The PDK used here is IHP SG13G2 with a modified .lib file: the timing, capacitance and power values were changed, while the .lef, .gds and wire RC files are unchanged. All results below are for the modified .lib, and differ from what the original PDK gives.

==> config.mk <==
export PLATFORM = ihp-sg13g2
export DESIGN_NAME = count_event_monitor
export DESIGN_NICKNAME = d
export VERILOG_FILES = /design/src/rtl/count_event_monitor.sv
export SDC_FILE = /design/constraint.sdc
export NUM_CORES = 1
export LEC_CHECK = 0
export BUFFER_PORTS_ARGS = -buffer_cell sg13g2_buf_2
export CORE_MARGIN = 25
export CORE_UTILIZATION = 60
export DETAILED_ROUTE_END_ITERATION = 7
export HOLD_SLACK_MARGIN = 0.15
export LIB_FILES = /design/modified/sg13g2_stdcell_typ_1p20V_25C.lib
export PLACE_DENSITY = 0.87
export SYNTH_ARGS = -nofsm -noshare
export SYNTH_HDL_FRONTEND = slang
export SYNTH_SLANG_ARGS = --single-unit
==> constraint.sdc <==
create_clock -name clock -period 1.5 [get_ports clock]
set_clock_uncertainty 0.1 [all_clocks]
set_input_delay 0.15 -clock clock [delete_from_list [all_inputs] [get_ports clock]]
set_output_delay 0.15 -clock clock [all_outputs]
set_load 0.01 [all_outputs]
==> src/rtl/count_event_monitor.sv <==
// count_event_monitor
//   Watches a free-running binary counter and logs two kinds of event into a
//   small FIFO, each stamped with a cycle timestamp:
//     wrap  : previous sample all-ones and current sample zero
//     match : current sample equals match_val and differs from the previous one
//   The FIFO drains over a valid/ready port.
//
// Ports
//   clock       system clock, rising edge
//   reset       asynchronous active-low reset
//   arm         1 = monitor enabled, 0 = return to IDLE
//   count_in    sampled counter value
//   match_val   match compare value (quasi-static)
//   evt_valid   FIFO head valid
//   evt_ready   consumer accepts head on evt_valid & evt_ready
//   evt_data    {type[1:0], count[CNT_W-1:0], ts[TS_W-1:0]}, zero when empty
//   overflow    sticky: an event was dropped because the FIFO was full
//   busy        state != IDLE
//   drop_count  (only with CNT_MON_DROP_CNT_EN) saturating count of dropped events
//
// Build option
//   CNT_MON_DROP_CNT_EN : adds the drop_count output and its counter.

module count_event_monitor #(
    parameter int CNT_W = 6,
    parameter int DEPTH = 4,
    parameter int TS_W  = 16
) (
    input  logic                      clock,
    input  logic                      reset,
    input  logic                      arm,
    input  logic [CNT_W-1:0]          count_in,
    input  logic [CNT_W-1:0]          match_val,
    output logic                      evt_valid,
    input  logic                      evt_ready,
    output logic [2+CNT_W+TS_W-1:0]   evt_data,
    output logic                      overflow,
    output logic                      busy
`ifdef CNT_MON_DROP_CNT_EN
    ,
    output logic [7:0]                drop_count
`endif
);

    localparam int REC_W = 2 + CNT_W + TS_W;
    localparam int PTR_W = $clog2(DEPTH);

    typedef enum logic [1:0] {IDLE, PRIME, MONITOR} state_t;

    state_t                 state_q, state_d;
    logic [CNT_W-1:0]       prev_q, prev_d;
    logic [TS_W-1:0]        ts_q, ts_d;
    logic [REC_W-1:0]       mem_q [DEPTH];
    logic [REC_W-1:0]       mem_d [DEPTH];
    // One extra pointer bit distinguishes full from empty.
    logic [PTR_W:0]         wr_ptr_q, wr_ptr_d;
    logic [PTR_W:0]         rd_ptr_q, rd_ptr_d;
    logic                   overflow_q, overflow_d;
`ifdef CNT_MON_DROP_CNT_EN
    logic [7:0]             drop_q, drop_d;
`endif

    logic empty, full, pop, wrap_hit, match_hit, detect;

    always_comb begin
        state_d    = state_q;
        prev_d     = prev_q;
        ts_d       = ts_q;
        mem_d      = mem_q;
        wr_ptr_d   = wr_ptr_q;
        rd_ptr_d   = rd_ptr_q;
        overflow_d = overflow_q;
`ifdef CNT_MON_DROP_CNT_EN
        drop_d     = drop_q;
`endif

        empty = (wr_ptr_q == rd_ptr_q);
        full  = (wr_ptr_q[PTR_W] != rd_ptr_q[PTR_W]) &&
                (wr_ptr_q[PTR_W-1:0] == rd_ptr_q[PTR_W-1:0]);
        pop   = !empty && evt_ready;

        // Detection runs for the whole MONITOR cycle, including the one in
        // which arm drops; it stops once the state has left MONITOR.
        detect    = (state_q == MONITOR);
        wrap_hit  = detect && (prev_q == '1) && (count_in == '0);
        // Edge-qualified so a stalled count is logged only once.
        match_hit = detect && (count_in == match_val) && (count_in != prev_q);

        case (state_q)
            IDLE: begin
                if (arm) begin
                    state_d    = PRIME;
                    overflow_d = 1'b0;
`ifdef CNT_MON_DROP_CNT_EN
                    drop_d     = '0;
`endif
                end
            end
            PRIME: begin
                prev_d  = count_in;
                ts_d    = '0;
                state_d = arm ? MONITOR : IDLE;
            end
            MONITOR: begin
                prev_d  = count_in;
                ts_d    = ts_q + TS_W'(1);
                state_d = arm ? MONITOR : IDLE;
            end
            default: state_d = IDLE;
        endcase

        if (pop)
            rd_ptr_d = rd_ptr_q + (PTR_W+1)'(1);

        // A pop in the same cycle frees the slot, so a full FIFO still accepts.
        if (wrap_hit || match_hit) begin
            if (!full || pop) begin
                mem_d[wr_ptr_q[PTR_W-1:0]] = {wrap_hit, match_hit, count_in, ts_q};
                wr_ptr_d = wr_ptr_q + (PTR_W+1)'(1);
            end else begin
                overflow_d = 1'b1;
`ifdef CNT_MON_DROP_CNT_EN
                if (drop_q != 8'hFF)
                    drop_d = drop_q + 8'd1;
`endif
            end
        end
    end

    always_ff @(posedge clock or negedge reset) begin
        if (!reset) begin
            state_q    <= IDLE;
            prev_q     <= '0;
            ts_q       <= '0;
            wr_ptr_q   <= '0;
            rd_ptr_q   <= '0;
            overflow_q <= 1'b0;
            for (int i = 0; i < DEPTH; i++)
                mem_q[i] <= '0;
`ifdef CNT_MON_DROP_CNT_EN
            drop_q     <= '0;
`endif
        end else begin
            state_q    <= state_d;
            prev_q     <= prev_d;
            ts_q       <= ts_d;
            wr_ptr_q   <= wr_ptr_d;
            rd_ptr_q   <= rd_ptr_d;
            overflow_q <= overflow_d;
            mem_q      <= mem_d;
`ifdef CNT_MON_DROP_CNT_EN
            drop_q     <= drop_d;
`endif
        end
    end

    assign evt_valid = !empty;
    assign evt_data  = empty ? '0 : mem_q[rd_ptr_q[PTR_W-1:0]];
    assign overflow  = overflow_q;
    assign busy      = (state_q != IDLE);
`ifdef CNT_MON_DROP_CNT_EN
    assign drop_count = drop_q;
`endif

endmodule

==> ihp-sg13g2_excerpts/config.mk <==
# From ihp-sg13g2/config.mk (excerpt)
# A value set with ?= is a default, which the design's own settings replace.
export DONT_USE_CELLS += \
sg13g2_lgcp_1 \
sg13g2_sighold \
sg13g2_slgcp_1 \
sg13g2_dfrbp_2
export IO_PLACER_V ?= Metal2
export IO_PLACER_H ?= Metal3
export MIN_ROUTING_LAYER    ?= Metal2
export MAX_ROUTING_LAYER    ?= Metal5
==> ihp-sg13g2_excerpts/tech.lef <==
# From ihp-sg13g2/lef/sg13g2_tech.lef (excerpt)
LAYER Metal2
  TYPE ROUTING ;
  DIRECTION VERTICAL ;
  PITCH 0.48 ;
  WIDTH 0.20 ;
END Metal2
LAYER Metal3
  TYPE ROUTING ;
  DIRECTION HORIZONTAL ;
  PITCH 0.42 ;
  WIDTH 0.20 ;
END Metal3
LAYER Metal4
  TYPE ROUTING ;
  DIRECTION VERTICAL ;
  PITCH 0.48 ;
  WIDTH 0.20 ;
END Metal4
LAYER Metal5
  TYPE ROUTING ;
  DIRECTION HORIZONTAL ;
  PITCH 0.42 ;
  WIDTH 0.20 ;
END Metal5
# From ihp-sg13g2/lef/sg13g2_stdcell.lef (excerpt)
SITE CoreSite
  CLASS CORE ;
  SIZE 0.48 BY 3.78 ;
END CoreSite
==> ihp-sg13g2_excerpts/setRC.tcl <==
# From ihp-sg13g2/setRC.tcl (excerpt)
# Resistance in kohm and capacitance in pF, per um of wire. Final timing uses extracted values instead.
set_layer_rc -layer Metal2 -resistance 2.53519E-03 -capacitance 1.69121E-04
set_layer_rc -layer Metal3 -resistance 1.54329E-03 -capacitance 1.82832E-04
set_layer_rc -layer Metal4 -resistance 6.31424E-04 -capacitance 1.66454E-04
set_layer_rc -layer Metal5 -resistance 6.84051E-04 -capacitance 8.57431E-05
set_wire_rc -signal -resistance 2.07259E-03 -capacitance 1.73072E-04
set_wire_rc -clock -resistance 2.48603E-03 -capacitance 1.44812E-04
==> ihp-sg13g2_excerpts/modified/cells.lib <==
/* Modified .lib (not the original IHP SG13G2 values) */
/* Excerpt of the modified library that the flow read. It holds, for a selection of cell families,
   the type with the most total area after synthesis (run 1). Some cells of the worst setup path
   after layout (run 1) are included. Delay tables are given for some arcs of that path, cut to the
   rows and columns near its slews and loads. Of an arc's conditions, only those that set its delay
   on the path are kept. The other tables are samples, cut to their first index points. Everything
   else is left out. */
/* /design/modified/sg13g2_stdcell_typ_1p20V_25C.lib (modified) */
library (sg13g2_stdcell_typ_1p20V_25C) {
  delay_model : table_lookup;
  capacitive_load_unit (1,pf);
  leakage_power_unit : "1pW";
  time_unit : "1ns";
  voltage_unit : "1V";
  nom_voltage : 1.2;
  power_lut_template (POWER_7x7ds1) {
    variable_1 : input_transition_time;
    variable_2 : total_output_net_capacitance;
  }
  lu_table_template (TIMING_DELAY_7x7ds1) {
    variable_1 : input_net_transition;
    variable_2 : total_output_net_capacitance;
  }
  power_lut_template (passive_POWER_7x1ds1) {
    variable_1 : input_transition_time;
  }
  cell (sg13g2_a21oi_1) {
    area : 9.072;
    cell_leakage_power : 246.126;
    pin (Y) {
      direction : "output";
      function : "!((A1*A2)+B1)";
      timing () {
        related_pin : "A1";
        timing_sense : negative_unate;
        timing_type : combinational;
        cell_rise (TIMING_DELAY_7x7ds1) {
          index_1 ("0.0186, 0.0966, 0.174");
          index_2 ("0.001, 0.0234, 0.039");
          values ( \
            "0.0347135, 0.13224, 0.198865", \
            "0.0537594, 0.15626, 0.223198", \
            "0.0641851, 0.176454, 0.244244" \
          );
        }
      }
    }
    pin (A1) {
      direction : "input";
      capacitance : 0.00295364;
      rise_capacitance : 0.0029262;
      fall_capacitance : 0.00298108;
    }
    pin (A2) {
      direction : "input";
      capacitance : 0.0029885;
      rise_capacitance : 0.0030339;
      fall_capacitance : 0.0029431;
    }
    pin (B1) {
      direction : "input";
      capacitance : 0.00282072;
      rise_capacitance : 0.00288982;
      fall_capacitance : 0.00275163;
    }
  }
  cell (sg13g2_and2_1) {
    area : 9.072;
    cell_leakage_power : 255.955;
    pin (X) {
      direction : "output";
      function : "(A*B)";
      timing () {
        related_pin : "A";
        timing_sense : positive_unate;
        timing_type : combinational;
        cell_rise (TIMING_DELAY_7x7ds1) {
          index_1 ("0.0186, 0.0966, 0.174");
          index_2 ("0.001, 0.0234");
          values ( \
            "0.0629826, 0.128328", \
            "0.0935628, 0.159833", \
            "0.11363, 0.180685" \
          );
        }
      }
    }
    pin (A) {
      direction : "input";
      capacitance : 0.00246628;
      rise_capacitance : 0.00246804;
      fall_capacitance : 0.00246452;
    }
    pin (B) {
      direction : "input";
      capacitance : 0.00246004;
      rise_capacitance : 0.00251181;
      fall_capacitance : 0.00240826;
    }
  }
  cell (sg13g2_buf_1) {
    area : 7.2576;
    pin (X) {
      direction : "output";
      function : "A";
      timing () {
        related_pin : "A";
        timing_sense : positive_unate;
        timing_type : combinational;
        cell_rise (TIMING_DELAY_7x7ds1) {
          index_1 ("0.0186, 0.0966, 0.174");
          index_2 ("0.001, 0.0234, 0.039");
          values ( \
            "0.0323056, 0.0749548, 0.103279", \
            "0.0539333, 0.0969982, 0.125369", \
            "0.0674622, 0.111006, 0.139323" \
          );
        }
      }
    }
    pin (A) {
      direction : "input";
      capacitance : 0.0026029;
      rise_capacitance : 0.00263664;
      fall_capacitance : 0.00256916;
    }
  }
  cell (sg13g2_buf_8) {
    area : 23.5872;
    cell_leakage_power : 907.424;
    pin (X) {
      direction : "output";
      function : "A";
      internal_power () {
        related_pin : "A";
        rise_power (POWER_7x7ds1) {
          index_1 ("0.0186, 0.0966");
          index_2 ("0.001, 0.1872, 0.312");
          values ( \
            "0.0332154, 0.0370142, 0.0372064", \
            "0.0325611, 0.0351897, 0.0360986" \
          );
        }
      }
    }
    pin (A) {
      direction : "input";
      capacitance : 0.00985065;
      rise_capacitance : 0.0100152;
      fall_capacitance : 0.00968613;
    }
  }
  cell (sg13g2_dfrbpq_1) {
    area : 48.9888;
    cell_leakage_power : 918.929;
    pin (Q) {
      direction : "output";
      function : "IQ";
      timing () {
        related_pin : "CLK";
        timing_sense : non_unate;
        timing_type : rising_edge;
        cell_rise (TIMING_DELAY_7x7ds1) {
          index_1 ("0.0186, 0.0966");
          index_2 ("0.001, 0.0234");
          values ( \
            "0.121923, 0.172814", \
            "0.151229, 0.202568" \
          );
        }
      }
    }
    pin (CLK) {
      direction : "input";
      capacitance : 0.00243732;
      rise_capacitance : 0.00261303;
      fall_capacitance : 0.00223232;
      internal_power () {
        rise_power (passive_POWER_7x1ds1) {
          index_1 ("0.0186, 0.0966");
          values ( \
            "0.0171225, 0.0165238" \
          );
        }
      }
    }
    pin (D) {
      direction : "input";
      capacitance : 0.00124927;
      rise_capacitance : 0.00124039;
      fall_capacitance : 0.00125815;
    }
    pin (RESET_B) {
      direction : "input";
      capacitance : 0.00447626;
      rise_capacitance : 0.004485;
      fall_capacitance : 0.00446897;
    }
    ff (IQ,IQN) {
      clear : "RESET_B'";
      clocked_on : "CLK";
      next_state : "D";
    }
  }
  cell (sg13g2_inv_1) {
    area : 5.4432;
    cell_leakage_power : 102.065;
    pin (Y) {
      direction : "output";
      function : "!(A)";
      timing () {
        related_pin : "A";
        timing_sense : negative_unate;
        timing_type : combinational;
        cell_rise (TIMING_DELAY_7x7ds1) {
          index_1 ("0.0186, 0.0966");
          index_2 ("0.001, 0.0234");
          values ( \
            "0.0172743, 0.0713134", \
            "0.0334601, 0.106998" \
          );
        }
      }
    }
    pin (A) {
      direction : "input";
      capacitance : 0.00263805;
      rise_capacitance : 0.00268566;
      fall_capacitance : 0.00259045;
    }
  }
  cell (sg13g2_mux2_1) {
    area : 18.144;
    cell_leakage_power : 330.094;
    pin (X) {
      direction : "output";
      function : "(!S*A0)+(S*A1)";
      timing () {
        related_pin : "S";
        timing_sense : negative_unate;
        timing_type : combinational;
        when : "(A0 * !A1)";
        cell_fall (TIMING_DELAY_7x7ds1) {
          index_1 ("0.0186, 0.0966, 0.174");
          index_2 ("0.001, 0.0234");
          values ( \
            "0.131677, 0.19445", \
            "0.163392, 0.226097", \
            "0.183603, 0.246195" \
          );
        }
      }
      internal_power () {
        related_pin : "S";
        rise_power (POWER_7x7ds1) {
          index_1 ("0.0186, 0.0966, 0.174");
          index_2 ("0.001, 0.0234");
          values ( \
            "0.00980291, 0.010214", \
            "0.00970426, 0.0100945", \
            "0.00967057, 0.00998431" \
          );
        }
      }
    }
    pin (A0) {
      direction : "input";
      capacitance : 0.00311422;
      rise_capacitance : 0.00316177;
      fall_capacitance : 0.00306665;
    }
    pin (A1) {
      direction : "input";
      capacitance : 0.00323076;
      rise_capacitance : 0.00327813;
      fall_capacitance : 0.0031834;
    }
    pin (S) {
      direction : "input";
      capacitance : 0.00565635;
      rise_capacitance : 0.00570818;
      fall_capacitance : 0.00560451;
    }
  }
  cell (sg13g2_nand2b_2) {
    area : 14.5152;
    pin (Y) {
      direction : "output";
      function : "!(!A_N*B)";
      timing () {
        related_pin : "B";
        timing_sense : negative_unate;
        timing_type : combinational;
        cell_rise (TIMING_DELAY_7x7ds1) {
          index_1 ("0.0186, 0.0966");
          index_2 ("0.001, 0.0468");
          values ( \
            "0.0253044, 0.108137", \
            "0.0483329, 0.16154" \
          );
        }
      }
    }
    pin (A_N) {
      direction : "input";
      capacitance : 0.00169375;
      rise_capacitance : 0.00171871;
      fall_capacitance : 0.00166881;
    }
    pin (B) {
      direction : "input";
      capacitance : 0.00432406;
      rise_capacitance : 0.00439545;
      fall_capacitance : 0.00425266;
    }
  }
  cell (sg13g2_nand3_1) {
    area : 9.072;
    cell_leakage_power : 205.756;
    pin (Y) {
      direction : "output";
      function : "!(A*B*C)";
    }
    pin (A) {
      direction : "input";
      capacitance : 0.00221742;
      rise_capacitance : 0.00224512;
      fall_capacitance : 0.00218973;
    }
    pin (B) {
      direction : "input";
      capacitance : 0.00231731;
      rise_capacitance : 0.00239848;
      fall_capacitance : 0.00223613;
    }
    pin (C) {
      direction : "input";
      capacitance : 0.00229396;
      rise_capacitance : 0.00238719;
      fall_capacitance : 0.00220073;
    }
  }
  cell (sg13g2_nor3_1) {
    area : 9.072;
    cell_leakage_power : 115.052;
    pin (Y) {
      direction : "output";
      function : "!(A+B+C)";
      timing () {
        related_pin : "C";
        timing_sense : negative_unate;
        timing_type : combinational;
        cell_rise (TIMING_DELAY_7x7ds1) {
          index_1 ("0.0966, 0.174, 0.3294");
          index_2 ("0.001, 0.0234");
          values ( \
            "0.0839244, 0.299586", \
            "0.101218, 0.331429", \
            "0.125401, 0.394234" \
          );
        }
      }
    }
    pin (A) {
      direction : "input";
      capacitance : 0.00243889;
      rise_capacitance : 0.00240581;
      fall_capacitance : 0.00247197;
    }
    pin (B) {
      direction : "input";
      capacitance : 0.00244803;
      rise_capacitance : 0.00244025;
      fall_capacitance : 0.00245582;
    }
    pin (C) {
      direction : "input";
      capacitance : 0.002348;
      rise_capacitance : 0.00241071;
      fall_capacitance : 0.00228529;
    }
  }
  cell (sg13g2_o21ai_1) {
    area : 9.072;
    cell_leakage_power : 268.477;
    pin (Y) {
      direction : "output";
      function : "!((A1+A2)*B1)";
      timing () {
        related_pin : "A2";
        timing_sense : negative_unate;
        timing_type : combinational;
        cell_fall (TIMING_DELAY_7x7ds1) {
          index_1 ("0.0186, 0.0966, 0.174");
          index_2 ("0.001, 0.0234");
          values ( \
            "0.0302782, 0.102928", \
            "0.0481755, 0.129931", \
            "0.0579589, 0.152192" \
          );
        }
      }
    }
    pin (A1) {
      direction : "input";
      capacitance : 0.00262981;
      rise_capacitance : 0.00270206;
      fall_capacitance : 0.00255756;
    }
    pin (A2) {
      direction : "input";
      capacitance : 0.00260567;
      rise_capacitance : 0.00275148;
      fall_capacitance : 0.00245985;
    }
    pin (B1) {
      direction : "input";
      capacitance : 0.00250351;
      rise_capacitance : 0.0025737;
      fall_capacitance : 0.00243332;
    }
  }
  cell (sg13g2_or3_1) {
    area : 12.7008;
    cell_leakage_power : 138.992;
    pin (X) {
      direction : "output";
      function : "(A+B+C)";
      timing () {
        related_pin : "A";
        timing_sense : positive_unate;
        timing_type : combinational;
        cell_rise (TIMING_DELAY_7x7ds1) {
          index_1 ("0.0186, 0.0966");
          index_2 ("0.001, 0.0234, 0.039");
          values ( \
            "0.060683, 0.124265, 0.165353", \
            "0.0991155, 0.163068, 0.204118" \
          );
        }
      }
    }
    pin (A) {
      direction : "input";
      capacitance : 0.00282771;
      rise_capacitance : 0.00283924;
      fall_capacitance : 0.00281619;
    }
    pin (B) {
      direction : "input";
      capacitance : 0.00275512;
      rise_capacitance : 0.00279517;
      fall_capacitance : 0.00271506;
    }
    pin (C) {
      direction : "input";
      capacitance : 0.00261936;
      rise_capacitance : 0.00272434;
      fall_capacitance : 0.00251439;
    }
  }
  cell (sg13g2_xnor2_1) {
    area : 14.5152;
    cell_leakage_power : 253.197;
    pin (Y) {
      direction : "output";
      function : "!(A^B)";
      timing () {
        related_pin : "B";
        timing_sense : positive_unate;
        timing_type : combinational;
        when : "A";
        cell_rise (TIMING_DELAY_7x7ds1) {
          index_1 ("0.0186, 0.0966");
          index_2 ("0.001, 0.0234");
          values ( \
            "0.0619454, 0.122755", \
            "0.0913012, 0.153482" \
          );
        }
      }
    }
    pin (A) {
      direction : "input";
      capacitance : 0.00522826;
      rise_capacitance : 0.00525913;
      fall_capacitance : 0.0051974;
    }
    pin (B) {
      direction : "input";
      capacitance : 0.00473213;
      rise_capacitance : 0.00475194;
      fall_capacitance : 0.00471232;
    }
  }
}
The following results are with the modified .lib, not the original.
Word-level counts from Yosys, hierarchy flattened. Cells that the tools add are included.

Input bits: 16. Word-level logic and storage cells: 59. Flip-flop bits (word level): 127.

Magnitude comparators: 3. Multiplexer cells: 15. Bitwise operators: 2. Equality and inequality tests: 9. Reductions and logical operators: 17. Add/subtract/negate cells: 3.

Operator list (number): bitwise mux 96 bit (1); two-way mux 24 bit (4); binary-select mux 24 bit (select 2 bit) (1); demux 24 bit (select 2 bit) (1); case mux 16 bit (2 select lines) (1); adder 16 x 1 -> 16 bit, second input constant (1); logical AND 1 bit (7); adder 3 x 1 -> 3 bit, second input constant (2); == test 6 bit (1); == test 6 bit, second input constant (1); greater-or-equal comparator 3 bit, second input constant (2); zero test 6 bit (1); inequality test 6 bit (1); inverter 2 -> 3 bit (2); two-way mux 1 bit (4); two-way mux 2 bit (2); case mux 2 bit (2 select lines) (1); nonzero test 2 bit (2); == test 3 bit (1); < comparator 3 x 1 -> 1 bit, second input constant (1); == test 2 x 1 -> 1 bit, second input constant (1); == test 2 bit (1); == test 2 bit, second input constant (1); zero test 1 bit (2); other kinds (6) (7).

Longest topological paths before layout. Gate-level depths: netlist (run 1).

Word-level depth: 6. Gate-level depth with buffers: 12. Gate-level depth less buffers: 6.

Worst setup path before layout (run 1). No wires, ideal clock.

Path kind: flip-flop to flip-flop. From: register ts_q[3]. To: register ts_q[11]. Required time: 1.309 ns. Library setup time: 0.091 ns. Path slack: 0.193 ns. Arrival time: 1.116 ns. Cell stages (with the launch flop): 10. Buffers on the path: 3. Path through: dfrbpq_1 > buf_8 > and4_2 > and3_2 > and3_1 > buf_2 > and2_1 > buf_4 > nand4_1 > mux2_1.

Word-level cells in the longest chain between the ends: 2.

RTL lines: start: declaration (line 52) `logic [TS_W-1:0] ts_q, ts_d;`; start signal: assignment (line 146) `ts_q <= ts_d;`; adder 16 x 1 -> 16 bit (line 106) `ts_d = ts_q + TS_W'(1);`; case mux 16 bit (2 select lines) (line 89) `case (state_q)`.

No other way between the ends. A chain may end at the register's enable or synchronous reset.

Worst setup path in the final report (run 1).
From: input count_in[3]. To: register mem_q[45] (netlist bit).

Word-level cells in the longest chain between the ends: 5.

RTL lines: start: declaration (line 32) `input logic [CNT_W-1:0] count_in,`; == test 6 bit (line 87) `match_hit = detect && (count_in == match_val) && (count_in != prev_q);`; logical AND 1 bit (2 in a row) (line 87); logical OR 1 bit (*) (line 116) `if (wrap_hit || match_hit) begin`; AND reduction 2 bit (no source line) (*); end signal: assignment (line 150) `mem_q <= mem_d;`; end: declaration (line 53) `logic [REC_W-1:0] mem_q [DEPTH];`.

Every way passes the cells marked *; elsewhere a longest branch is shown, timed or not.

Use of the excerpt's cells after synthesis (run 1).
Cells by type: dfrbpq_1 (number 127, area of all instances 6221.6 um2); mux2_1 (number 95, area of all instances 1723.7 um2); buf_8 (number 18, area of all instances 424.6 um2); and2_1 (number 34, area of all instances 308.4 um2); o21ai_1 (number 34, area of all instances 308.4 um2); xnor2_1 (number 14, area of all instances 203.2 um2); buf_1 (number 21, area of all instances 152.4 um2); nand3_1 (number 14, area of all instances 127.0 um2); a21oi_1 (number 8, area of all instances 72.6 um2); nor3_1 (number 7, area of all instances 63.5 um2); nand2b_2 (number 4, area of all instances 58.1 um2); inv_1 (number 10, area of all instances 54.4 um2); or3_1 (number 2, area of all instances 25.4 um2); types not in the excerpt (20) (number 103, area of all instances 1825.2 um2); all cells (number 491, area of all instances 11568.5 um2).

Slew, load and delay along the final worst setup path (run 1). With extracted wires. A load is pins plus wire; the timer also models wire resistance, so a delay can differ from the table's value at that load.

Path kind: input port to flip-flop. Arrival at the input port: 0.1500 ns.

Arcs: dlygate4sd3_1 (pins A -> X, edge in and out rise -> rise, wire delay to the input 0.0000 ns, slew at the input 0.0001 ns, fanout 1, output load 0.0096 pF, cell delay 0.2375 ns, output arrival 0.3875 ns); buf_2 (pins A -> X, edge in and out rise -> rise, wire delay to the input 0.0001 ns, slew at the input 0.0379 ns, fanout 8, output load 0.0524 pF, cell delay 0.0929 ns, output arrival 0.4806 ns); xnor2_1 (pins B -> Y, edge in and out rise -> rise, wire delay to the input 0.0006 ns, slew at the input 0.0736 ns, fanout 1, output load 0.0050 pF, cell delay 0.0937 ns, output arrival 0.5748 ns); nand4_1 (pins C -> Y, edge in and out rise -> fall, wire delay to the input 0.0001 ns, slew at the input 0.0704 ns, fanout 1, output load 0.0092 pF, cell delay 0.2026 ns, output arrival 0.7776 ns); nor3_1 (pins C -> Y, edge in and out fall -> rise, wire delay to the input 0.0002 ns, slew at the input 0.1709 ns, fanout 2, output load 0.0078 pF, cell delay 0.1707 ns, output arrival 0.9484 ns); o21ai_1 (pins A2 -> Y, edge in and out rise -> fall, wire delay to the input 0.0001 ns, slew at the input 0.1573 ns, fanout 1, output load 0.0058 pF, cell delay 0.0753 ns, output arrival 1.0237 ns); buf_2 (pins A -> X, edge in and out fall -> fall, wire delay to the input 0.0001 ns, slew at the input 0.0450 ns, fanout 7, output load 0.0367 pF, cell delay 0.0786 ns, output arrival 1.1024 ns); nand2b_2 (pins B -> Y, edge in and out fall -> rise, wire delay to the input 0.0004 ns, slew at the input 0.0446 ns, fanout 2, output load 0.0161 pF, cell delay 0.0636 ns, output arrival 1.1664 ns); buf_1 (pins A -> X, edge in and out rise -> rise, wire delay to the input 0.0001 ns, slew at the input 0.0630 ns, fanout 2, output load 0.0113 pF, cell delay 0.0644 ns, output arrival 1.2308 ns); buf_1 (pins A -> X, edge in and out rise -> rise, wire delay to the input 0.0000 ns, slew at the input 0.0360 ns, fanout 3, output load 0.0297 pF, cell delay 0.0911 ns, output arrival 1.3220 ns); mux2_1 (pins S -> X, edge in and out rise -> fall, wire delay to the input 0.0004 ns, slew at the input 0.0824 ns, fanout 1, output load 0.0086 pF, cell delay 0.1790 ns, output arrival 1.5013 ns).

Arrival time: 1.5015 ns. Required time: 1.5806 ns. Path slack: 0.0791 ns.

The following results are with the modified .lib, not the original.
==> impl_metrics.py, run 1 <==
metrics = {
    "status": {
        "status": "finished with violations",
        "violations": "fanout limit",
    },
    "yosys": {
        "synth_seq_cells": 127,
        "yosysWarnings": 1,
        "syn_inst": 491,
        "synth_area_per_cell_um2": 23.56,
        "yosysUniqueCellTypes": 33,
        "syn_area_um2": 11570,
        "ys.flop_type": "dfrbpq_1",
        "syn_nets": 507,
        "seq_area_frac_synth_pct": 53.78,
    },
    "global_routing": {
        "grtUsagemetal4_pct": 0.1113,
        "grt_use_metal2_pct": 21.25,
        "grt_usage_pct": 7.981,
        "grt_max_degree": 17,
        "top_usage_layer": "Metal2",
        "use_metal3_pct": 11.65,
        "grt_pass1_wl_um": 33120,
        "grt_pass1_vias": 4645,
        "grt_remaining_overflow": 0,
        "antenna_found_initial": 0,
    },
    "sta": {
        "drv_slew": 0,
        "min_period_ns": 1.421,
        "whs_ns": 0.1623,
        "setup_ws_ns": 0.07914,
        "max_freq_mhz": 703.8,
        "slew-limit-headroom_pct": 84.78,
        "fin_tns_setup_ns": 0,
        "fin_crit_sh_pct": 94.72,
        "tightestPinTransition_ns": 0.3817,
        "setup_viol": 0,
        "hold_viol": 0,
        "drv_fanout": 1,
        "rsz0062_at_grt": "false",
    },
    "critical_path": {
        "crit_required_ns": 1.58,
        "worst_setup_path_start_kind": "input pin",
        "crit_arrival_ns": 1.50,
        "critPathKind": "in2reg",
        "critPathMaxFanout": 8,
        "crit_path_end_kind": "flop",
    },
    "pwr": {
        "vdd_ir_drop_max_uv": 13120,
        "total_power_w": 0.01154,
        "leakage_nw": 991.5,
        "powerDensity_nw_per_um2": 880.5,
    },
    "die": {
        "initial_utilization_pct": 61.50,
        "fp-row-count": 36,
        "die-area_um2": 35670,
        "tapCellCount": 0,
        "io_pins": 43,
        "die_x_um": 188.9,
        "die_y_um": 188.9,
        "core-area_um2": 18810,
    },
    "cells_and_area": {
        "final_core_util_pct": 69.67,
        "nFillCells": 734,
        "area_growth_pct": 13.28,
        "final_nets": 646,
        "n_antenna_cell": 0,
        "final_common_cell": "dfrbpq_1",
        "drive_gt1_share_pct": 20.19,
        "mostFrequentLayoutCells": "127 x dfrbpq_1, 95 x mux2_1, 60 x buf_1, 51 x buf_2, 42 x buf_4",
    },
    "routing": {
        "wl_per_cell_um": 33.08,
        "drt-total-wl_um": 20810,
        "vias": 4343,
        "vias_per_cell": 6.905,
        "drc": 0,
        "ant_nets": 0,
        "dr.pass1.iters": 4,
        "drt-initial-drc-count": 293,
    },
    "placed_design": {
        "place_ws_ns": 0.06135,
        "hpwlAfterDp_um": 14360,
        "port_buffers": 42,
        "gp_congestion": 0.4756,
    },
    "clocking": {
        "cts_max_path_buffers": 3,
        "clk_pin_slew_ns": 0.02,
        "cts_buffers": 49,
        "cts.htree.levels": 5,
        "cts_tree": "done",
        "cts_sinks": 127,
        "clk_latency_ns": 0.28,
        "ctsRootBufferMaster": "buf_4",
    },
    "min_path": {
        "hold_class": "reg2reg",
    },
    "flow_run": {
        "cap_violations": 0,
    },
}
## routing by layer
metal	vias to the layer above	wire length, um
Metal3	149	8499
Metal4	0	861
Metal2	2068	11450
Metal1	2126	-
Metal5	-	0
## path summary, 6_finish.rpt
| kind | end | startpoint | slack, ns | cells after the start |
|---|---|---|---|---|
| max | mem_q[45] | count_in[3] | 0.08 | 11 |
| min | mem_q[67] | mem_q[67] | 0.16 | 1 |
| max reg2reg | mem_q[50] | rd_ptr_q[0] | 0.10 | 7 |
| min reg2reg | mem_q[67] | mem_q[67] | 0.16 | 1 |
| max in group asynchronous | prev_q[2] | reset | 0.70 | 5 |
| min in group asynchronous | mem_q[11] | reset | 0.18 | 2 |
## report_power, final
part           internal (W)  switching [W]
registers           0.00743      0.0000882
clock network       0.00142       0.000983
logic               0.00100       0.000615
## critical path, stage by stage
cell           delay (ns)
dlygate4sd3_1        0.24
buf_2                0.09
xnor2_1              0.09
nand4_1              0.20
nor3_1               0.17
o21ai_1              0.08
buf_2                0.08
nand2b_2             0.06
buf_1                0.06
buf_1                0.09
mux2_1               0.18
## synthesized netlist by cell type (8+ instances only)
library cell | n | area share [%]
a21oi_1 | 8 | 0.63
and2_1 | 34 | 2.7
buf_1 | 21 | 1.3
buf_4 | 9 | 1.1
buf_8 | 18 | 3.7
dfrbpq_1 | 127 | 54
inv_1 | 10 | 0.47
mux2_1 | 95 | 15
mux4_1 | 24 | 7.9
nand2_1 | 11 | 0.69
nand3_1 | 14 | 1.1
o21ai_1 | 34 | 2.7
xnor2_1 | 14 | 1.8
## cell families after synthesis
logic type / count (synthesis) / share of synthesized area, %
buffers and inverters: 66 / 7.199
AO/OA/AOI/OAI: 45 / 3.575
AND/OR/NAND/NOR: 109 / 9.316
flip-flops: 127 / 53.78
XOR/XNOR: 21 / 2.635
multiplexers: 123 / 23.49
## stage by stage
step / area [um^2] / std cells
2_1_floorplan: 11570 / 491
3_3_place_gp: 11830 / 552
3_5_place_dp: 11830 / 552
4_1_cts: 13040 / 623
5_1_grt: 13110 / 629
6_report: 13110 / 629
## layout make-up
cell class                      count  area [um^2]  area share (%)
Clock buffer                       50        863.7           6.590
Inverter                           11        61.69          0.4707
Multi-Input combinational cell    298         4523           34.51
Sequential cell                   127         6222           47.47
Timing Repair Buffer              143         1435           10.95
## state kept, by name, indices dropped and copies added (netlist names)
name	flops
state_q	2
overflow	1
wr_ptr_q	3
rd_ptr_q	3
prev_q	6
ts_q	16
mem_q	96
## what timing repair did
action / in CTS / in global routing
hold buffers: 21 / 0
setup buffers: 0 / 6
gates resized for setup: 3 / 4
pin swaps: 0 / 3
endpoints found under the setup margin: 20 / 91
hold endpoints to repair: 80 / 0
(Power assumes the default switching activity.)
==> run 2: changes to the inputs <==
--- a/config.mk
+++ b/config.mk
@@ -6,7 +6,7 @@
 export NUM_CORES = 1
 export LEC_CHECK = 0
 export BUFFER_PORTS_ARGS = -buffer_cell sg13g2_buf_2
-export CORE_MARGIN = 25
+export CORE_MARGIN = 20
 export CORE_UTILIZATION = 60
 export DETAILED_ROUTE_END_ITERATION = 7
 export HOLD_SLACK_MARGIN = 0.15
The following results are with the modified .lib, not the original.
==> run 2 against run 1 <==
The run still ends with fanout limit unresolved; fmax fell by 2.8%; clock power barely moved; worst setup slack got worse by 0.042 ns; critical endpoint is now mem_q[27]; largest cell class unchanged; highest routed layer unchanged.
==> impl_metrics.py, run 2 (synthesis gave the netlist of run 1 again) <==
metrics = {
    "status": {
        "status": "finished with violations",
        "violations": "fanout limit",
    },
    "clocking": {
        "clk_pin_slew_ns": 0.02,
        "cts_tree": "done",
        "cts_max_path_buffers": 3,
        "cts.htree.levels": 5,
        "ctsRootBufferMaster": "buf_4",
        "cts_sinks": 127,
        "clk_latency_ns": 0.28,
        "cts_buffers": 49,
    },
    "flow_run": {
        "cap_violations": 0,
    },
    "cells_and_area": {
        "reg_top3": "mem_q x96, ts_q x16, prev_q x6",
        "n_antenna_cell": 0,
        "area_growth_pct": 13.24,
        "final_nets": 650,
        "top_register": "mem_q",
        "nFillCells": 769,
        "multiInputGateArea_um2": 4532,
        "drive_gt1_share_pct": 20.54,
        "final_core_util_pct": 69.64,
        "mostFrequentLayoutCells": "126 x dfrbpq_1, 95 x mux2_1, 65 x buf_1, 53 x buf_2, 42 x buf_4",
        "stdcell_count": 633,
        "area.sequential_um2": 6223,
        "final_common_cell": "dfrbpq_1",
        "largest_reg_flops": 96,
    },
    "global_routing": {
        "antenna_found_initial": 0,
        "grt_pass1_vias": 4566,
        "grt_max_degree": 17,
        "grt_remaining_overflow": 0,
        "grt_usage_pct": 8.617,
        "grt_pass1_wl_um": 31500,
    },
    "routing": {
        "dr.max_layer_used": "Metal4",
        "drc": 0,
        "ant_nets": 0,
        "wl_per_cell_um": 33.02,
        "drt-initial-drc-count": 298,
        "dr.pass1.iters": 4,
        "drt-total-wl_um": 20900,
        "wl_metal3_um": 8485,
        "vias": 4380,
        "wl_metal4_um": 1046,
        "wl_metal2_um": 11370,
        "vias_per_cell": 6.919,
    },
    "critical_path": {
        "crit_required_ns": 1.58,
        "path_delay_family": "buffers and inverters",
        "crit_path_end": "mem_q[27]",
        "crit_arrival_ns": 1.54,
        "r2r_setup_slack_ns": 0.04,
        "worst_setup_path_start_kind": "input pin",
        "critPathMaxFanout": 8,
        "crit_cells": 11,
        "path_cells": "dlygate4sd3_1 -> buf_2 -> xor2_1 -> nor4_2 -> nand4_1 -> o21ai_1 -> buf_2 -> nand2b_2 -> buf_1 -> buf_4 -> mux2_2",
        "crit_path_frequent_cell": "buf_2",
        "r2r-end": "ts_q[11]",
        "cp_num_buf_inv": 5,
        "rr_startpoint": "ts_q[1]",
        "crit_path_end_kind": "flop",
        "critPathSlowestCell": "dlygate4sd3_1",
        "reg2regPathDepth": 6,
        "critPathKind": "in2reg",
        "setup.worst_path.start": "count_in[4]",
        "slowest_delay_ns": 0.24,
    },
    "sta": {
        "setup_ws_ns": 0.03751,
        "drv_slew": 0,
        "drv_fanout": 1,
        "tightestPinTransition_ns": 0.3842,
        "fin_crit_sh_pct": 97.50,
        "hold_viol": 0,
        "fin_tns_setup_ns": 0,
        "setup_viol": 0,
        "max_freq_mhz": 683.8,
        "min_period_ns": 1.462,
        "slew-limit-headroom_pct": 84.68,
    },
    "die": {
        "die_x_um": 178.9,
        "core-area_um2": 18810,
        "initial_utilization_pct": 61.50,
        "die_y_um": 178.9,
        "fp-row-count": 36,
        "io_pins": 43,
        "tapCellCount": 0,
        "die-area_um2": 31990,
    },
    "pwr": {
        "vdd_ir_drop_max_uv": 7305,
        "powerDensity_nw_per_um2": 881.7,
        "total_power_w": 0.01155,
        "leakage_nw": 971.4,
    },
    "placed_design": {
        "port_buffers": 42,
        "hpwlAfterDp_um": 13530,
        "gp_congestion": 0.4664,
        "place_ws_ns": -0.06458,
        "dpl.cell_count": 550,
    },
    "min_path": {
        "hold_class": "reg2reg",
    },
}
-- run 2: changes by cell type in the layout (fill, tap and decap cells not counted) --
cell      change
nor2_1        -1
buf_8         -3
dfrbpq_2      +1
and2_1        -1
buf_2         +2
and2_2        +1
nor2_2        +1
buf_1         +5
nand2_2       +1
nand2_1       -1
dfrbpq_1      -1
-- run 2: metal layers --
| layer | vias to the layer above | track usage (%) |
|---|---|---|
| Metal3 | 129 | 12.82 |
| Metal5 | - | 0 |
| Metal4 | 0 | 0.2580 |
| Metal2 | 2114 | 22.56 |
| Metal1 | 2137 | - |
-- run 2: final cells by class --
type	instances	area share, %
sequential	127	47.51
multi-input combinational	298	34.60
timing repair buffer	147	10.83
clock buffer	50	6.593
inverter	11	0.4709
-- run 2: worst min path at each step --
| stage | from | end | slack (ns) | cells after the start |
|---|---|---|---|---|
| after floorplan | mem_q[70] | mem_q[70] | 0.10 | 2 |
| after global placement | mem_q[94] | mem_q[94] | 0.11 | 2 |
| after detailed placement | mem_q[94] | mem_q[94] | 0.11 | 2 |
| after CTS | match_val[3] | mem_q[46] | 0.16 | 5 |
| after global routing | reset | mem_q[4] | 0.17 | 2 |
| final | mem_q[25] | mem_q[25] | 0.16 | 1 |
-- run 2: worst register-to-register path, stage by stage, from the launching register on --
cell,delay [ns]
dfrbpq_1,0.19
and4_2,0.21
and3_2,0.17
and3_1,0.17
and2_2,0.16
nand4_1,0.18
mux2_1,0.17
-- run 2: timing repair --
| action | 4_1_cts | 5_1_grt |
|---|---|---|
| hold buffers | 21 | 0 |
| hold endpoints to repair | 73 | 0 |
| gates resized for setup | 2 | 14 |
| pin swaps | 1 | 1 |
| setup buffers | 4 | 8 |
| endpoints found under the setup margin | 73 | 96 |
-- run 2: metrics by stage --
step	area, um^2	hold slack, ns
2_1_floorplan	11570	0.1005
3_3_place_gp	11750	0.1086
3_5_place_dp	11750	0.1129
4_1_cts	12990	0.1553
5_1_grt	13100	0.1656
6_report	13100	0.1614
-- run 2: where the power goes --
part	internal, W	total [W]	switching [W]
clock	0.00142	0.00239	0.000964
combinational	0.00100	0.00164	0.000640
sequential	0.00743	0.00752	0.0000921
total	0.00985	0.0116	0.00170
==> run 3: changes to the inputs <==
--- a/config.mk
+++ b/config.mk
@@ -7,11 +7,11 @@
 export LEC_CHECK = 0
 export BUFFER_PORTS_ARGS = -buffer_cell sg13g2_buf_2
 export CORE_MARGIN = 20
-export CORE_UTILIZATION = 60
+export CORE_UTILIZATION = 40
 export DETAILED_ROUTE_END_ITERATION = 7
 export HOLD_SLACK_MARGIN = 0.15
 export LIB_FILES = /design/modified/sg13g2_stdcell_typ_1p20V_25C.lib
-export PLACE_DENSITY = 0.87
+export PLACE_DENSITY = 0.63
 export SYNTH_ARGS = -nofsm -noshare
 export SYNTH_HDL_FRONTEND = slang
 export SYNTH_SLANG_ARGS = --single-unit
The following results are with the modified .lib, not the original.
==> run 3 against run 2 <==
The flow still finishes with violations (fanout limit); non-clock buffer count decreased by 6; final area increased by 4.9%; cell count decreased by 0.95%; register-to-register slack improved by 0.05 ns; largest cell class unchanged; largest power group unchanged; highest routed layer unchanged.
==> impl_metrics.py, run 3 (synthesis gave the netlist of run 1 again) <==
metrics = {
    "cells_and_area": {
        "top_register": "mem_q",
        "final_common_cell": "dfrbpq_1",
        "mostFrequentLayoutCells": "127 x dfrbpq_1, 95 x mux2_1, 59 x buf_1, 53 x buf_2, 39 x buf_8",
        "n_antenna_cell": 0,
        "final_core_util_pct": 48.78,
        "area_growth_pct": 18.84,
        "drive_gt1_share_pct": 20.26,
        "stdcell_count": 627,
        "final_nets": 644,
        "finalInstanceArea_um2": 13750,
        "largest_reg_flops": 96,
        "reg_top3": "mem_q x96, ts_q x16, prev_q x6",
    },
    "pwr": {
        "switchingPower_w": 0.001979,
        "swShare_pct": 14.93,
        "leakage_nw": 2298,
        "seqPwrFrac_pct": 56.8,
        "p_int_w": 0.01127,
        "powerDensity_nw_per_um2": 964.0,
        "clockPowerShare_pct": 31.2,
        "combPwrFrac_pct": 12.0,
        "vdd_ir_drop_max_uv": 8215,
    },
    "global_routing": {
        "use_metal3_pct": 9.744,
        "grtUsagemetal4_pct": 0,
        "antenna_found_initial": 0,
        "top_usage_layer": "Metal2",
        "grt_pass1_wl_um": 31950,
        "grt_pass1_vias": 4570,
        "grt_remaining_overflow": 0,
        "grt_use_metal2_pct": 15.84,
        "grt_usage_pct": 6.229,
        "grt_max_degree": 17,
    },
    "placed_design": {
        "dpl.cell_count": 554,
        "port_buffers": 42,
        "hpwlAfterDp_um": 13960,
        "gp_congestion": 0.4887,
        "dpl-instance-area_um2": 11870,
    },
    "critical_path": {
        "rr_startpoint": "ts_q[1]",
        "reg2regPathDepth": 6,
        "critPathMaxFanout": 7,
        "crit_required_ns": 1.54,
        "critPathKind": "reg2reg",
        "r2r_setup_slack_ns": 0.09,
        "crit_arrival_ns": 1.45,
        "r2r-end": "ts_q[15]",
        "worst_setup_path_start_kind": "flop",
        "crit_path_end_kind": "flop",
    },
    "sta": {
        "drv_slew": 0,
        "setup_viol": 0,
        "tightestPinTransition_ns": 0.3625,
        "hold_viol": 0,
        "rsz0062_at_grt": "false",
        "min_period_ns": 1.413,
        "drv_fanout": 1,
        "fin_tns_setup_ns": 0,
        "slew-limit-headroom_pct": 85.54,
        "fin_crit_sh_pct": 94.18,
        "max_freq_mhz": 707.9,
    },
    "routing": {
        "drc": 0,
        "vias": 4096,
        "drt-initial-drc-count": 125,
        "wl_per_cell_um": 31.62,
        "drt-total-wl_um": 19830,
        "ant_nets": 0,
        "dr.pass1.iters": 4,
        "vias_per_cell": 6.533,
    },
    "die": {
        "tapCellCount": 0,
        "die_x_um": 210.1,
        "fp-row-count": 44,
        "die_y_um": 210.1,
        "core-area_um2": 28180,
        "die-area_um2": 44130,
        "io_pins": 43,
        "initial_utilization_pct": 41.05,
    },
    "clocking": {
        "cts_sinks": 127,
        "cts_max_path_buffers": 3,
        "cts_tree": "done",
        "ctsRootBufferMaster": "buf_8",
        "clk_pin_slew_ns": 0.01,
        "cts.htree.levels": 5,
        "cts_buffers": 49,
        "clk_latency_ns": 0.24,
    },
    "min_path": {
        "hold_class": "reg2reg",
        "min_from": "ts_q[8]",
        "hold_end": "ts_q[8]",
        "hold_path_depth": 1,
    },
    "status": {
        "status": "finished with violations",
        "violations": "fanout limit",
    },
    "flow_run": {
        "cap_violations": 0,
    },
}
[run 3: cell count changes in the layout (fill, tap and decap cells not counted), moves of 6 or more]
cell / previous run / this run
buf_1: 65 / 59
buf_16: 0 / 16
buf_4: 42 / 4
buf_8: 16 / 39
[run 3: layer usage]
metal / wire length, um / vias up
Metal1: - / 2132
Metal4: 129 / 0
Metal3: 8761 / 38
Metal2: 10940 / 1926
Metal5: 0 / -
[run 3: metrics by stage]
stage	hold slack [ns]	setup WS, ns	power [W]
2_1_floorplan	0.1005	0.1926	0.008832
3_3_place_gp	0.1091	0.05745	0.009113
3_5_place_dp	0.1108	0.03165	0.009122
4_1_cts	0.1543	0.01081	0.01330
5_1_grt	0.1668	0.01296	0.01357
6_report	0.1537	0.08731	0.01325
[run 3: power by group through the flow]
stage          Sequential [W]  Combinational, W  Clock (W)
6_report              0.00753           0.00159    0.00413
5_1_grt               0.00754           0.00169    0.00434
4_1_cts               0.00752           0.00161    0.00416
3_5_place_dp          0.00756           0.00156          0
3_3_place_gp          0.00756           0.00156          0
2_1_floorplan         0.00753           0.00130          0
[run 3: layout make-up]
type	count	area, um^2
clock buffers	50	1511
flip-flops and latches	127	6222
repair buffers	141	1428
multi-input cells	298	4525
fillers	1532	14430
inverters	11	61.69
[run 3: repair_timing]
item,in CTS,in global routing
pin swaps,0,3
endpoints found under the hold margin,67,0
resized for setup,1,5
setup buffers,0,3
hold buffers,20,0
endpoints found under the setup margin,10,90
[run 3: how the worst max path moves through the flow]
stage | start | to | slack, ns | cells past startpoint
after floorplan | ts_q[3] | ts_q[11] | 0.19 | 9
after CTS | state_q[0] | mem_q[65] | 0.01 | 8
final | ts_q[1] | ts_q[15] | 0.09 | 6
after global routing | ts_q[1] | ts_q[15] | 0.01 | 6
after global placement | count_in[2] | mem_q[65] | 0.06 | 10
after detailed placement | state_q[0] | mem_q[65] | 0.03 | 8
[run 3: worst max-delay path, stage by stage, from the launching register on]
cell and delay, ns:
dfrbpq_1 0.18, and4_2 0.19, and3_2 0.17, and3_1 0.18, nand3_1 0.20, mux2_1 0.17
and4_1 0.13
